## src/rtl/math_adder_seq_pkg.sv

```systemverilog
// rtl/math_adder_seq_pkg.sv - shared types and helpers for the sequential multiword adder
package math_adder_seq_pkg;

  typedef enum logic [1:0] {
    IDLE = 2'd0,
    RUN  = 2'd1,
    DONE = 2'd2
  } adder_seq_state_t;

  // Counter width for n chunks; a single-chunk build still needs one bit.
  function automatic int cnt_width(input int n);
    return (n > 1) ? $clog2(n) : 1;
  endfunction

endpackage

```

## src/rtl/math_adder_chunk_cin.sv

```systemverilog
// rtl/math_adder_chunk_cin.sv - N-bit a+b+cin built from two carry-less Kogge-Stone slices
module math_adder_chunk_cin #(
  parameter int N = 8
) (
  input  logic [N-1:0] a,
  input  logic [N-1:0] b,
  input  logic         cin,
  output logic [N-1:0] sum,
  output logic         cout
);

  logic [N-1:0] sum1;
  logic         c1;
  logic         c2;
  logic [N-1:0] cin_vec;

  always_comb begin
    cin_vec    = '0;
    cin_vec[0] = cin;
  end

  math_adder_kogge_stone_nbit #(.N(N)) u_add_ab (
    .i_a      (a),
    .i_b      (b),
    .ow_sum   (sum1),
    .ow_carry (c1)
  );

  math_adder_kogge_stone_nbit #(.N(N)) u_add_cin (
    .i_a      (sum1),
    .i_b      (cin_vec),
    .ow_sum   (sum),
    .ow_carry (c2)
  );

  // sum1 can only be all-ones when a+b did not carry, so c1 and c2 are exclusive.
  assign cout = c1 | c2;

endmodule

```

## src/rtl/math_adder_kogge_stone_nbit.sv

```systemverilog
// rtl/math_adder_kogge_stone_nbit.sv - N-bit Kogge-Stone parallel-prefix adder, no carry-in
module math_adder_kogge_stone_nbit #(
  parameter int N = 8
) (
  input  logic [N-1:0] i_a,
  input  logic [N-1:0] i_b,
  output logic [N-1:0] ow_sum,
  output logic         ow_carry
);

  localparam int LEVELS = $clog2(N);

  logic [N-1:0] g;
  logic [N-1:0] p;
  logic [N-1:0] low_mask;

  // Each level doubles the span; bits below the span already hold final prefixes.
  always_comb begin
    g        = i_a & i_b;
    p        = i_a ^ i_b;
    low_mask = '0;
    for (int l = 0; l < LEVELS; l++) begin
      low_mask = ~({N{1'b1}} << (1 << l));
      g        = g | (p & (g << (1 << l)));
      p        = p & ((p << (1 << l)) | low_mask);
    end
  end

  assign ow_sum   = (i_a ^ i_b) ^ (g << 1);
  assign ow_carry = g[N-1];

endmodule

```

## src/rtl/math_adder_seq_multiword.sv

```systemverilog
// rtl/math_adder_seq_multiword.sv - chunked multi-cycle wide adder; MATH_ADDER_SEQ_OVERFLOW_EN adds o_overflow
module math_adder_seq_multiword
  import math_adder_seq_pkg::*;
#(
  parameter int DATA_WIDTH = 32,
  parameter int CHUNK      = 8
) (
  input  logic                  i_clk,
  input  logic                  i_rst_n,
  input  logic                  i_valid,
  output logic                  o_ready,
  input  logic [DATA_WIDTH-1:0] i_a,
  input  logic [DATA_WIDTH-1:0] i_b,
  input  logic                  i_cin,
  output logic                  o_valid,
  input  logic                  i_ready,
  output logic [DATA_WIDTH-1:0] o_sum,
  output logic                  o_carry
`ifdef MATH_ADDER_SEQ_OVERFLOW_EN
  ,
  output logic                  o_overflow
`endif
);

  localparam int NUM_CHUNKS = (CHUNK > 0) ? DATA_WIDTH / CHUNK : 1;
  localparam int CNT_W      = cnt_width(NUM_CHUNKS);

  if (CHUNK < 1) begin : g_chk_chunk
    $error("math_adder_seq_multiword: CHUNK must be at least 1");
  end else if (DATA_WIDTH % CHUNK != 0) begin : g_chk_div
    $error("math_adder_seq_multiword: DATA_WIDTH must be a multiple of CHUNK");
  end

  adder_seq_state_t      state;
  adder_seq_state_t      state_nxt;
  logic [CNT_W-1:0]      cnt;
  logic [DATA_WIDTH-1:0] a_reg;
  logic [DATA_WIDTH-1:0] b_reg;
  logic [DATA_WIDTH-1:0] sum_reg;
  logic [DATA_WIDTH-1:0] sum_next;
  logic                  carry_reg;
  logic                  carry_out_reg;
  logic                  last_chunk;
  logic [CHUNK-1:0]      chunk_sum;
  logic                  chunk_cout;

  assign last_chunk = (cnt == CNT_W'(NUM_CHUNKS - 1));

  always_ff @(posedge i_clk) begin
    if (!i_rst_n) begin
      state <= IDLE;
    end else begin
      state <= state_nxt;
    end
  end

  always_comb begin
    state_nxt = state;
    unique case (state)
      IDLE:    if (i_valid)    state_nxt = RUN;
      RUN:     if (last_chunk) state_nxt = DONE;
      DONE:    if (i_ready)    state_nxt = IDLE;
      default:                 state_nxt = IDLE;
    endcase
  end

  always_comb begin
    o_ready = (state == IDLE);
    o_valid = (state == DONE);
  end

  math_adder_chunk_cin #(.N(CHUNK)) u_chunk (
    .a    (a_reg[CHUNK-1:0]),
    .b    (b_reg[CHUNK-1:0]),
    .cin  (carry_reg),
    .sum  (chunk_sum),
    .cout (chunk_cout)
  );

  // Result chunks enter at the top so the low chunk lands at bit 0 after the last step.
  if (NUM_CHUNKS == 1) begin : g_sum_single
    assign sum_next = chunk_sum;
  end else begin : g_sum_multi
    assign sum_next = {chunk_sum, sum_reg[DATA_WIDTH-1:CHUNK]};
  end

  always_ff @(posedge i_clk) begin
    if (!i_rst_n) begin
      a_reg         <= '0;
      b_reg         <= '0;
      sum_reg       <= '0;
      carry_reg     <= 1'b0;
      carry_out_reg <= 1'b0;
      cnt           <= '0;
    end else if (state == IDLE) begin
      if (i_valid) begin
        a_reg     <= i_a;
        b_reg     <= i_b;
        carry_reg <= i_cin;
        cnt       <= '0;
      end
    end else if (state == RUN) begin
      a_reg     <= a_reg >> CHUNK;
      b_reg     <= b_reg >> CHUNK;
      sum_reg   <= sum_next;
      carry_reg <= chunk_cout;
      cnt       <= cnt + 1'b1;
      if (last_chunk) begin
        carry_out_reg <= chunk_cout;
      end
    end
  end

  assign o_sum   = sum_reg;
  assign o_carry = carry_out_reg;

`ifdef MATH_ADDER_SEQ_OVERFLOW_EN
  logic a_msb_reg;
  logic b_msb_reg;
  logic overflow_reg;

  // Operand MSBs are shifted out during RUN, so keep copies from the accept cycle.
  always_ff @(posedge i_clk) begin
    if (!i_rst_n) begin
      a_msb_reg    <= 1'b0;
      b_msb_reg    <= 1'b0;
      overflow_reg <= 1'b0;
    end else if (state == IDLE) begin
      if (i_valid) begin
        a_msb_reg <= i_a[DATA_WIDTH-1];
        b_msb_reg <= i_b[DATA_WIDTH-1];
      end
    end else if (state == RUN && last_chunk) begin
      overflow_reg <= (a_msb_reg == b_msb_reg) && (chunk_sum[CHUNK-1] != a_msb_reg);
    end
  end

  assign o_overflow = overflow_reg;
`endif

endmodule

```

## config.mk

```make
export PLATFORM = asap7
export DESIGN_NAME = math_adder_seq_multiword
export DESIGN_NICKNAME = d
export VERILOG_FILES = /design/src/rtl/math_adder_seq_pkg.sv /design/src/rtl/math_adder_chunk_cin.sv /design/src/rtl/math_adder_kogge_stone_nbit.sv /design/src/rtl/math_adder_seq_multiword.sv
export SDC_FILE = /design/constraint.sdc
export NUM_CORES = 1
export LEC_CHECK = 0
export ABC_CLOCK_PERIOD_IN_PS = 480
export BUFFER_PORTS_ARGS = -buffer_cell BUFx2_ASAP7_75t_R
export CAP_MARGIN = 10
export CORE_UTILIZATION = 55
export CORNER = BC
export CTS_CLUSTER_DIAMETER = 40
export DETAILED_ROUTE_END_ITERATION = 8
export PLACE_DENSITY_LB_ADDON = 0.25
export SYNTH_ARGS = -nofsm -noshare
export SYNTH_HDL_FRONTEND = slang
export SYNTH_SLANG_ARGS = --single-unit
```

## constraint.sdc

```tcl
# times in ps, capacitances in fF
create_clock -name i_clk -period 480 [get_ports i_clk]
set_clock_uncertainty 15 [all_clocks]
set_input_delay 24 -clock i_clk [delete_from_list [all_inputs] [get_ports i_clk]]
set_output_delay 24 -clock i_clk [all_outputs]
set_load 1 [all_outputs]
```

==> metrics.txt, run 1 <==
status finished clean; Async SR Flop Fraction 0%; syn nets 661; routed wire length approximately 1.4 mm; Post-Syn Area per Cell about 0.13 um^2; H-tree levels 3; crit-path max FO 114; Post-DRT Antenna Nets 0; CP endpoint kind register; R2R depth 5; CTS root buf BUFx4; Post-Syn Instances between 500 and 600; final setup fails 0; DRT iter0 DRCs around 180; die area 188 um^2; Pint between 0.0005 and 0.0006 W; Max Clock Freq 3200 MHz; GRT overflow 0; RSZ-0062 raised after global routing no; largest cells by area after synthesis DFFHQNx1, OA211x2, AO21x1, NOR2x1, NAND2x1; Remaining DRCs 0; Netlist cell types 33; Worst-Margin Slew 251 ps; Ports 104; clk buf depth 2; TritonCTS clock tree done; total track usage 9.39%; total core area 135 um^2; FF+latch count, synth 102; Synth top area share 39.4%; post-synth top area cell DFFHQNx1; fin area about 90 um^2; Area Growth Syn to Fin 19.2%; via-per-instance ratio 6.85; PortBufs 103; Die X around 14 um; switching power roughly 0.00022 W; sw frac between 20% and 30%; final max-slew violation count 0; Seq/Total Area, Yosys 39.4%; Initial DRT Pass Iterations 4; Setup crit start kind register; Initial Util 55.7%; final setup TNS 0 ps; first-pass GRT wire length 2.40 mm; synth cell count leaders DFFHQNx1, OA211x2, AO21x1, INVx1, NOR2x1; Post-Syn Area 75.5 um^2; Yosys warnings 1; Critical Path RT 505 ps; peak supply drop 2880 uV; Core Util, Final 66.4%; largest net degree at the start of global routing roughly 120; cell with the most instances after synthesis DFFHQNx1; Hold Vio Cnt, Final 0; Antenna diodes 0; fraction of layout cells with a size suffix above 1 a little under half; CTS Buf Count 9; Design Power 0.000774 W; clock slew at reported path FFs 23 ps; dpl hpwl 941 um; Non-Filler Instances 833; vias in the first global route about 5500; commonest register cell after synthesis DFFHQNx1; clock power share about a quarter; Inst Count DP 733; WHS Path Cells 4; WP data arrival 337 ps; final layout net count 812; WS Path Type reg2reg; Static Leakage 53.8 nW; Area after DPL 82.0 um^2; Slew HR a little over a fifth; Resized Gates After CTS 0; row count 43; final period utilization 65.0%; Comb pwr share 26.1%; P per Cell Area 8600 mW/mm^2; die height 13.7 um; HP Class in2reg; via count 5709; crit path time final about 310 ps; drt wl/cell roughly 1.7 um; max-cap violations 0; sequential share of power 48.9%; worst skew pair latency 50 ps; final weighted congestion in routability-driven placement roughly 0.54; TritonCTS sink count 102
[critical path: stages, from the launching register on]
cell	delay (ps)
DFFHQNx1	51
INVx1	64
OAI21x1	29
BUFx6f	34
AO32x1	39
AND2x2	16
[timing repair]
item | CTS | global route
hold buffers | 84 | 0
endpoints found under the hold margin | 66 | 0
setup buffers | 0 | 0
[final timing paths]
kind         startpoint         to  slack [ps]
max            state[0]  b_reg[30]         168
min              i_a[2]   a_reg[2]           3
max reg2reg    state[0]  b_reg[30]         168
min reg2reg   o_sum[28]  o_sum[28]          32
[placed cells by master (no fill, tap or decap), drive strengths merged, types with 2 or more instances in the layout]
master	instances
BUF	203
DFFHQN	102
AOI221	2
XOR2	7
OA22	4
INV	58
OR3	9
NOR2	54
MAJ	2
AO32	17
OR2	4
AO21	80
OR4	3
AOI211	2
AND2	27
NAND2	53
AND4	2
NAND3	3
OA21	3
OAI21	3
AOI21	5
AND3	5
XNOR2	8
OA211	84
[cells by family after synthesis]
logic type | Yosys count | share of synthesized area (%)
AOI/OAI and AO/OA | 204 | 29.2
and+or+nand+nor | 162 | 19.3
buffers and inverters | 105 | 8.29
DFF | 102 | 39.4
xor gates and xnor gates | 15 | 3.19
adders and majority gates | 3 | 0.618
[routing by layer]
layer  track usage (%)  up-vias  wire length (um)
M6                   0        0                 0
M1                   -     2343                 -
M5                3.67        0                62
M7                   0        -                 0
M2                21.0     2999               562
M3                18.2      304               678
M4                3.18       63               131
[layout make-up]
| class | instances | area (um^2) |
|---|---|---|
| Clock buffer | 12 | 1.50 |
| Clock inverter | 4 | 0.321 |
| Fill cell | 700 | 45.4 |
| Inverter | 54 | 2.36 |
| Multi-Input combinational cell | 384 | 39.5 |
| Sequential cell | 102 | 29.7 |
| Tap cell | 86 | 2.51 |
| Timing Repair Buffer | 191 | 14.0 |
[power by group through the flow]
stage	Sequential (W)	Combinational, W	Clock [W]
after floorplan	0.000386	0.000160	0
after global placement	0.000390	0.000184	0
after detailed placement	0.000391	0.000186	0
after CTS	0.000378	0.000201	0.000195
after global routing	0.000380	0.000211	0.000203
final	0.000378	0.000202	0.000193
[stage by stage]
step | worst slack (ps) | hold slack, ps
after floorplan | 231 | 16.8
after global placement | 180 | 30.4
after detailed placement | 178 | 30.1
after CTS | 181 | 1.71
after global routing | 165 | 0.712
final | 168 | 3.12
Note: power is estimated with default switching activity, not from simulation.
==> inputs of run 2 (changes only) <==
- ABC_CLOCK_PERIOD_IN_PS: 480 -> 280
- CORE_UTILIZATION: 55 -> 51
- clock period: 480 -> 280 ps (I/O delays scaled with it)
==> metrics.txt, run 2 (synthesis results as in run 1) <==
status finished clean; R2R depth 6 (+1); Worst setup startpoint b_reg[0]; slowest stage delay, CP 59 ps (-5 ps); largest net degree at the start of global routing 53 (-54%); DRT iter0 DRCs 202 (+14%); final period utilization 91.4% (+26 points); Setup crit start kind register; die height 14.2 um (+3.3%); HP Class in2reg; dpl hpwl 1.01 mm (+7.4%); commonest non-fill, non-tap cell in the layout BUFx2; final layout net count 889 (+9.5%); die area 201 um^2 (+6.7%); reg-to-reg startpoint b_reg[0]; clock slew at reported path FFs 22 ps (about the same); flop2flop setup slack 24 ps (-144 ps); total core area 144 um^2 (+6.1%); Static Leakage 57.6 nW (+7.0%); Antenna diodes 0 (unchanged); P per Cell Area 13700 mW/mm^2 (+59%); Bufs and invs on worst path 0 (-2); Die X 14.2 um (+3.3%); CTS root buf BUFx4; Slew HR 66.5% (+45 points); Area Growth Syn to Fin 26.8%; final worst slack 24.0 ps (-144 ps); RSZ-0062 raised after global routing no; via count 6090 (+6.7%); fraction of layout cells with a size suffix above 1 51.6% (+5.0 points); via-per-instance ratio 6.68 (-2.6%); drt wl/cell 1.71 um (-0.71%); GRT overflow 0 (unchanged); final setup TNS 0 ps (unchanged); CP endpoint kind register; crit-path max FO 6 (-95%); fill count 719 (+2.7%); TritonCTS sink count 102 (unchanged); max-cap violations 0 (unchanged); TritonCTS clock tree done; Stages on worst setup path 6 (+1); PortBufs 103 (unchanged); commonest cells after routing, fill and taps aside BUFx2, DFFHQNx1, OA211x2, AO21x1; Max Clock Freq 3910 MHz (+22%); first-pass GRT wire length 2.57 mm (+7.2%); CTS Buf Count 9 (unchanged); total track usage 9.82% (+0.43 points); DR WL M3 762 um (+12%); row count 44 (+2.3%); vias in the first global route 5804 (+6.4%); Remaining DRCs 0 (unchanged); Setup crit end carry_reg; Initial DRT Pass Iterations 4 (unchanged); Worst-Margin Slew 107 ps (-144 ps); clk buf depth 2 (unchanged); CP max-delay cell DFFHQNx1; delay-heaviest family, CP compound AO/OA/AOI/OAI gates; WS Path Type reg2reg; crit path time final 256 ps (-56.0 ps); peak supply drop 3810 uV (+32%); final setup fails 0 (unchanged); R2R Path End carry_reg; worst skew pair latency 51 ps (about the same); Critical Path RT 314 ps (-191 ps); Ports 104 (unchanged); CP dominant cell by count OA211x2; routed wire length 1.56 mm (+8.7%); Post-DRT Antenna Nets 0 (unchanged); M4 wire length 143 um (+9.2%); H-tree levels 3 (unchanged); Hold Vio Cnt, Final 0 (unchanged); Initial Util 52.5% (-3.2 points); critical path, cell by cell OA222x2 > OR5x1 > AO21x1 > OA211x2 > OA211x2 > OA211x2; final weighted congestion in routability-driven placement 0.554 (+2.0%); routed length on M2 587 um (+4.4%); WP data arrival 290 ps (-47 ps); final max-slew violation count 0 (unchanged); DP Worst Slack 21.0 ps (-157 ps); Resized Gates After CTS 0 (unchanged)
[run 2: changes by cell type in the layout (fill, tap and decap cells not counted)]
cell    change
BUFx12      -2
BUFx3       +5
BUFx2      +69
INVx6       +1
INVx5       -1
INVx3       +1
BUFx6f      +4
[run 2: routing by layer]
layer  vias to the layer above  share of wire (%)  track usage (%)
M1                        2497                  -                -
M2                        3210                 38             21.3
M3                         308                 49             19.6
M4                          75                9.2             3.69
M5                           0                4.2             3.34
M6                           0                  0                0
M7                           -                  0                0
[run 2: what timing repair did]
action | CTS | global route
setup buffers | 0 | 0
hold endpoints to repair | 69 | 0
hold buffers | 152 | 0
[run 2: area by class of cell]
type | count | area, um^2 | share of cell area, %
clock buffer | 11 | 1.11 | 1.16
inverter | 54 | 2.36 | 2.47
multi-input combinational | 384 | 39.5 | 41.3
clock inverter | 5 | 0.408 | 0.427
sequential | 102 | 29.7 | 31.1
tap | 88 | 2.57 | 2.68
timing repair buffer | 268 | 20.0 | 20.9
[run 2: report_power, final]
part	switching (W)	internal, W
logic	0.000160	0.000214
clock network	0.000191	0.000102
registers	0.0000393	0.000607
total	0.000391	0.000922
[run 2: worst min-delay path by stage]
stage	start	to	slack (ps)	cells past startpoint
final	i_a[13]	a_reg[13]	4	5
after global routing	i_a[13]	a_reg[13]	1	5
after CTS	i_b[18]	b_reg[18]	2	5
after detailed placement	i_ready	state[1]	22	3
after global placement	i_ready	state[1]	22	3
after floorplan	i_ready	state[1]	7	2
[run 2: tightest hold or removal path: cells and delay by family]
| family | cells | cell delay, ps |
|---|---|---|
| compound gates | 2 | 34 |
| buf+inv | 3 | 34 |
[run 2: through the flow]
step	cell area (um^2)	hold WS, ps	total power (W)	util (%)	instances
after detailed placement	83.1	22.1	0.000990	57.8	744
after CTS	95.7	2.28	0.00131	66.6	912
after floorplan	75.5	6.82	0.000935	-	591
final	95.7	3.79	0.00131	66.6	912
after global routing	95.7	1.12	0.00135	66.6	912
after global placement	83.1	22.3	0.000987	57.8	744
==> inputs of run 3 (changes only) <==
- BUFFER_PORTS_ARGS: -buffer_cell BUFx2_ASAP7_75t_R -> -buffer_cell BUFx4_ASAP7_75t_R
==> metrics.txt, run 3 (synthesis results as in run 1) <==
worst min-delay path startpoint i_cin; Area after DPL 86.5 um^2 (+4.1%); Remaining DRCs 0 (unchanged); Core Util, Final 69.4% (+2.8 points); TritonCTS clock tree done; Antenna diodes 0 (unchanged); routed wire length 1.65 mm (+5.9%); sw frac 26.8% (-3.0 points); Initial Util 52.5% (unchanged); row count 44 (unchanged); dpl hpwl 1.04 mm (+2.5%); clk buf depth 2 (unchanged); Area Growth Syn to Fin 32.2%; Comb pwr share 28.0% (-0.5 points); Hold Vio Cnt, Final 0 (unchanged); Min Hold Slack 4.77 ps (+0.982 ps); routed length on M2 604 um (+2.9%); RSZ-0062 raised after global routing no; reg-to-reg startpoint a_reg[1]; first-pass GRT wire length 2.68 mm (+4.2%); status finished clean; post-CTS setup buffers 0 (unchanged); CTS root buf BUFx4; drt wl/cell 1.81 um (+5.9%); PortBufs 103 (unchanged); Pint 0.00105 W (+14%); final setup TNS 0 ps (unchanged); WP data arrival 292 ps (+2 ps); total track usage 10.3% (+0.44 points); Critical Path RT 314 ps (about the same); Die X 14.2 um (unchanged); final period utilization 92.3% (+0.83 points); DRT iter0 DRCs 192 (-5.0%); die height 14.2 um (unchanged); Worst-Margin Slew 123 ps (+15.9 ps); flop2flop setup slack 22 ps (-2 ps); final weighted congestion in routability-driven placement 0.559 (+0.85%); largest net degree at the start of global routing 115 (+120%); CP endpoint kind register; fin area 99.8 um^2 (+4.3%); Ports 104 (unchanged); clock slew at reported path FFs 21 ps (about the same); register area 29.7 um^2 (unchanged); HP Class in2reg; final layout net count 889 (unchanged); commonest non-fill, non-tap cell in the layout BUFx2; TritonCTS sink count 102 (unchanged); max-cap violations 0 (unchanged); Slew HR 61.5% (-5.0 points); clock power share 27.1% (+4.8 points); crit-path max FO 7 (+1); GRT overflow 0 (unchanged); vias in the first global route 5911 (+1.8%); Post-DRT Antenna Nets 0 (unchanged); final setup fails 0 (unchanged); final max-slew violation count 0 (unchanged); M4 wire length 144 um (+0.70%); WHS Path Cells 5 (unchanged); fraction of layout cells with a size suffix above 1 51.6% (unchanged); P per Cell Area 14400 mW/mm^2 (+5.2%); CTS Buf Count 9 (unchanged); commonest cells after routing, fill and taps aside BUFx2, BUFx4, DFFHQNx1, OA211x2, AO21x1; Multi-input gate area 39.5 um^2 (unchanged); WS Path Type reg2reg; Hold EP carry_reg; sequential share of power 45.0% (-4.2 points); worst skew pair latency 50 ps (about the same); fill count 683 (-5.0%); via count 6172 (+1.3%); Setup crit start kind register; H-tree levels 3 (unchanged); R2R Path End carry_reg; total core area 144 um^2 (unchanged); switching power 0.000386 W (-1.2%); R2R depth 6 (unchanged); peak supply drop 4130 uV (+8.4%); die area 201 um^2 (unchanged); Initial DRT Pass Iterations 4 (unchanged); crit path time final 258 ps (+2.33 ps); via-per-instance ratio 6.77 (+1.3%); DR WL M3 845 um (+11%); Static Leakage 62.2 nW (+8.0%); Max Clock Freq 3870 MHz (-0.90%)
-- run 3: cell count changes in the layout (fill, tap and decap cells not counted) --
cell / before / now
BUFx24: 0 / 3
BUFx4: 9 / 112
INVx3: 4 / 0
INVx6: 1 / 0
BUFx4f: 1 / 3
BUFx6f: 5 / 4
BUFx3: 8 / 9
BUFx2: 256 / 153
-- run 3: what timing repair did --
item / CTS / global route
endpoints found under the hold margin: 68 / 5
gates resized for setup: 0 / 0
hold buffers: 146 / 5
-- run 3: worst max-delay path by stage --
| stage | startpoint | endpoint | slack, ps | cells after the start |
|---|---|---|---|---|
| floorplan | b_reg[0] | carry_reg | 31 | 6 |
| global placement | b_reg[0] | o_carry | 24 | 6 |
| detailed placement | a_reg[1] | carry_reg | 21 | 6 |
| CTS | a_reg[1] | carry_reg | 25 | 6 |
| global route | a_reg[1] | carry_reg | 14 | 7 |
| finish | a_reg[1] | carry_reg | 22 | 6 |
-- run 3: power groups by stage --
| stage | sequential [W] | clock [W] | combinational (W) |
|---|---|---|---|
| detailed placement | 0.000668 | 0 | 0.000350 |
| global route | 0.000650 | 0.000407 | 0.000418 |
| global placement | 0.000667 | 0 | 0.000347 |
| finish | 0.000647 | 0.000390 | 0.000403 |
| CTS | 0.000647 | 0.000392 | 0.000397 |
| floorplan | 0.000661 | 0 | 0.000274 |
-- run 3: layout make-up --
cell class,count,share of cell area (%)
Multi-Input combinational cell,384,39.6
Inverter,54,2.37
Clock buffer,16,2.29
Tap cell,88,2.57
Timing Repair Buffer,268,23.4
Sequential cell,102,29.8
-- run 3: per-layer routing --
metal	global-route usage, %	up-vias	part of all wire [%]
M7	0	-	0
M4	3.34	69	8.7
M6	0	0	0
M2	22.0	3275	37
M1	-	2497	-
M3	21.3	331	51
M5	3.13	0	3.5
-- run 3: metrics by stage --
step                cells  setup slack (ps)  total power (W)
floorplan             591              31.0         0.000935
global placement      745              23.5          0.00101
detailed placement    745              20.9          0.00102
CTS                   907              25.4          0.00144
global route          912              14.0          0.00148
finish                912              21.6          0.00144
-- run 3: critical path, stage by stage (launching register included) --
cell and delay (ps):
DFFHQNx1 54, OA211x2 39, OR5x1 42, AO21x1 20, OA211x2 32, OA211x2 31, OA211x2 23
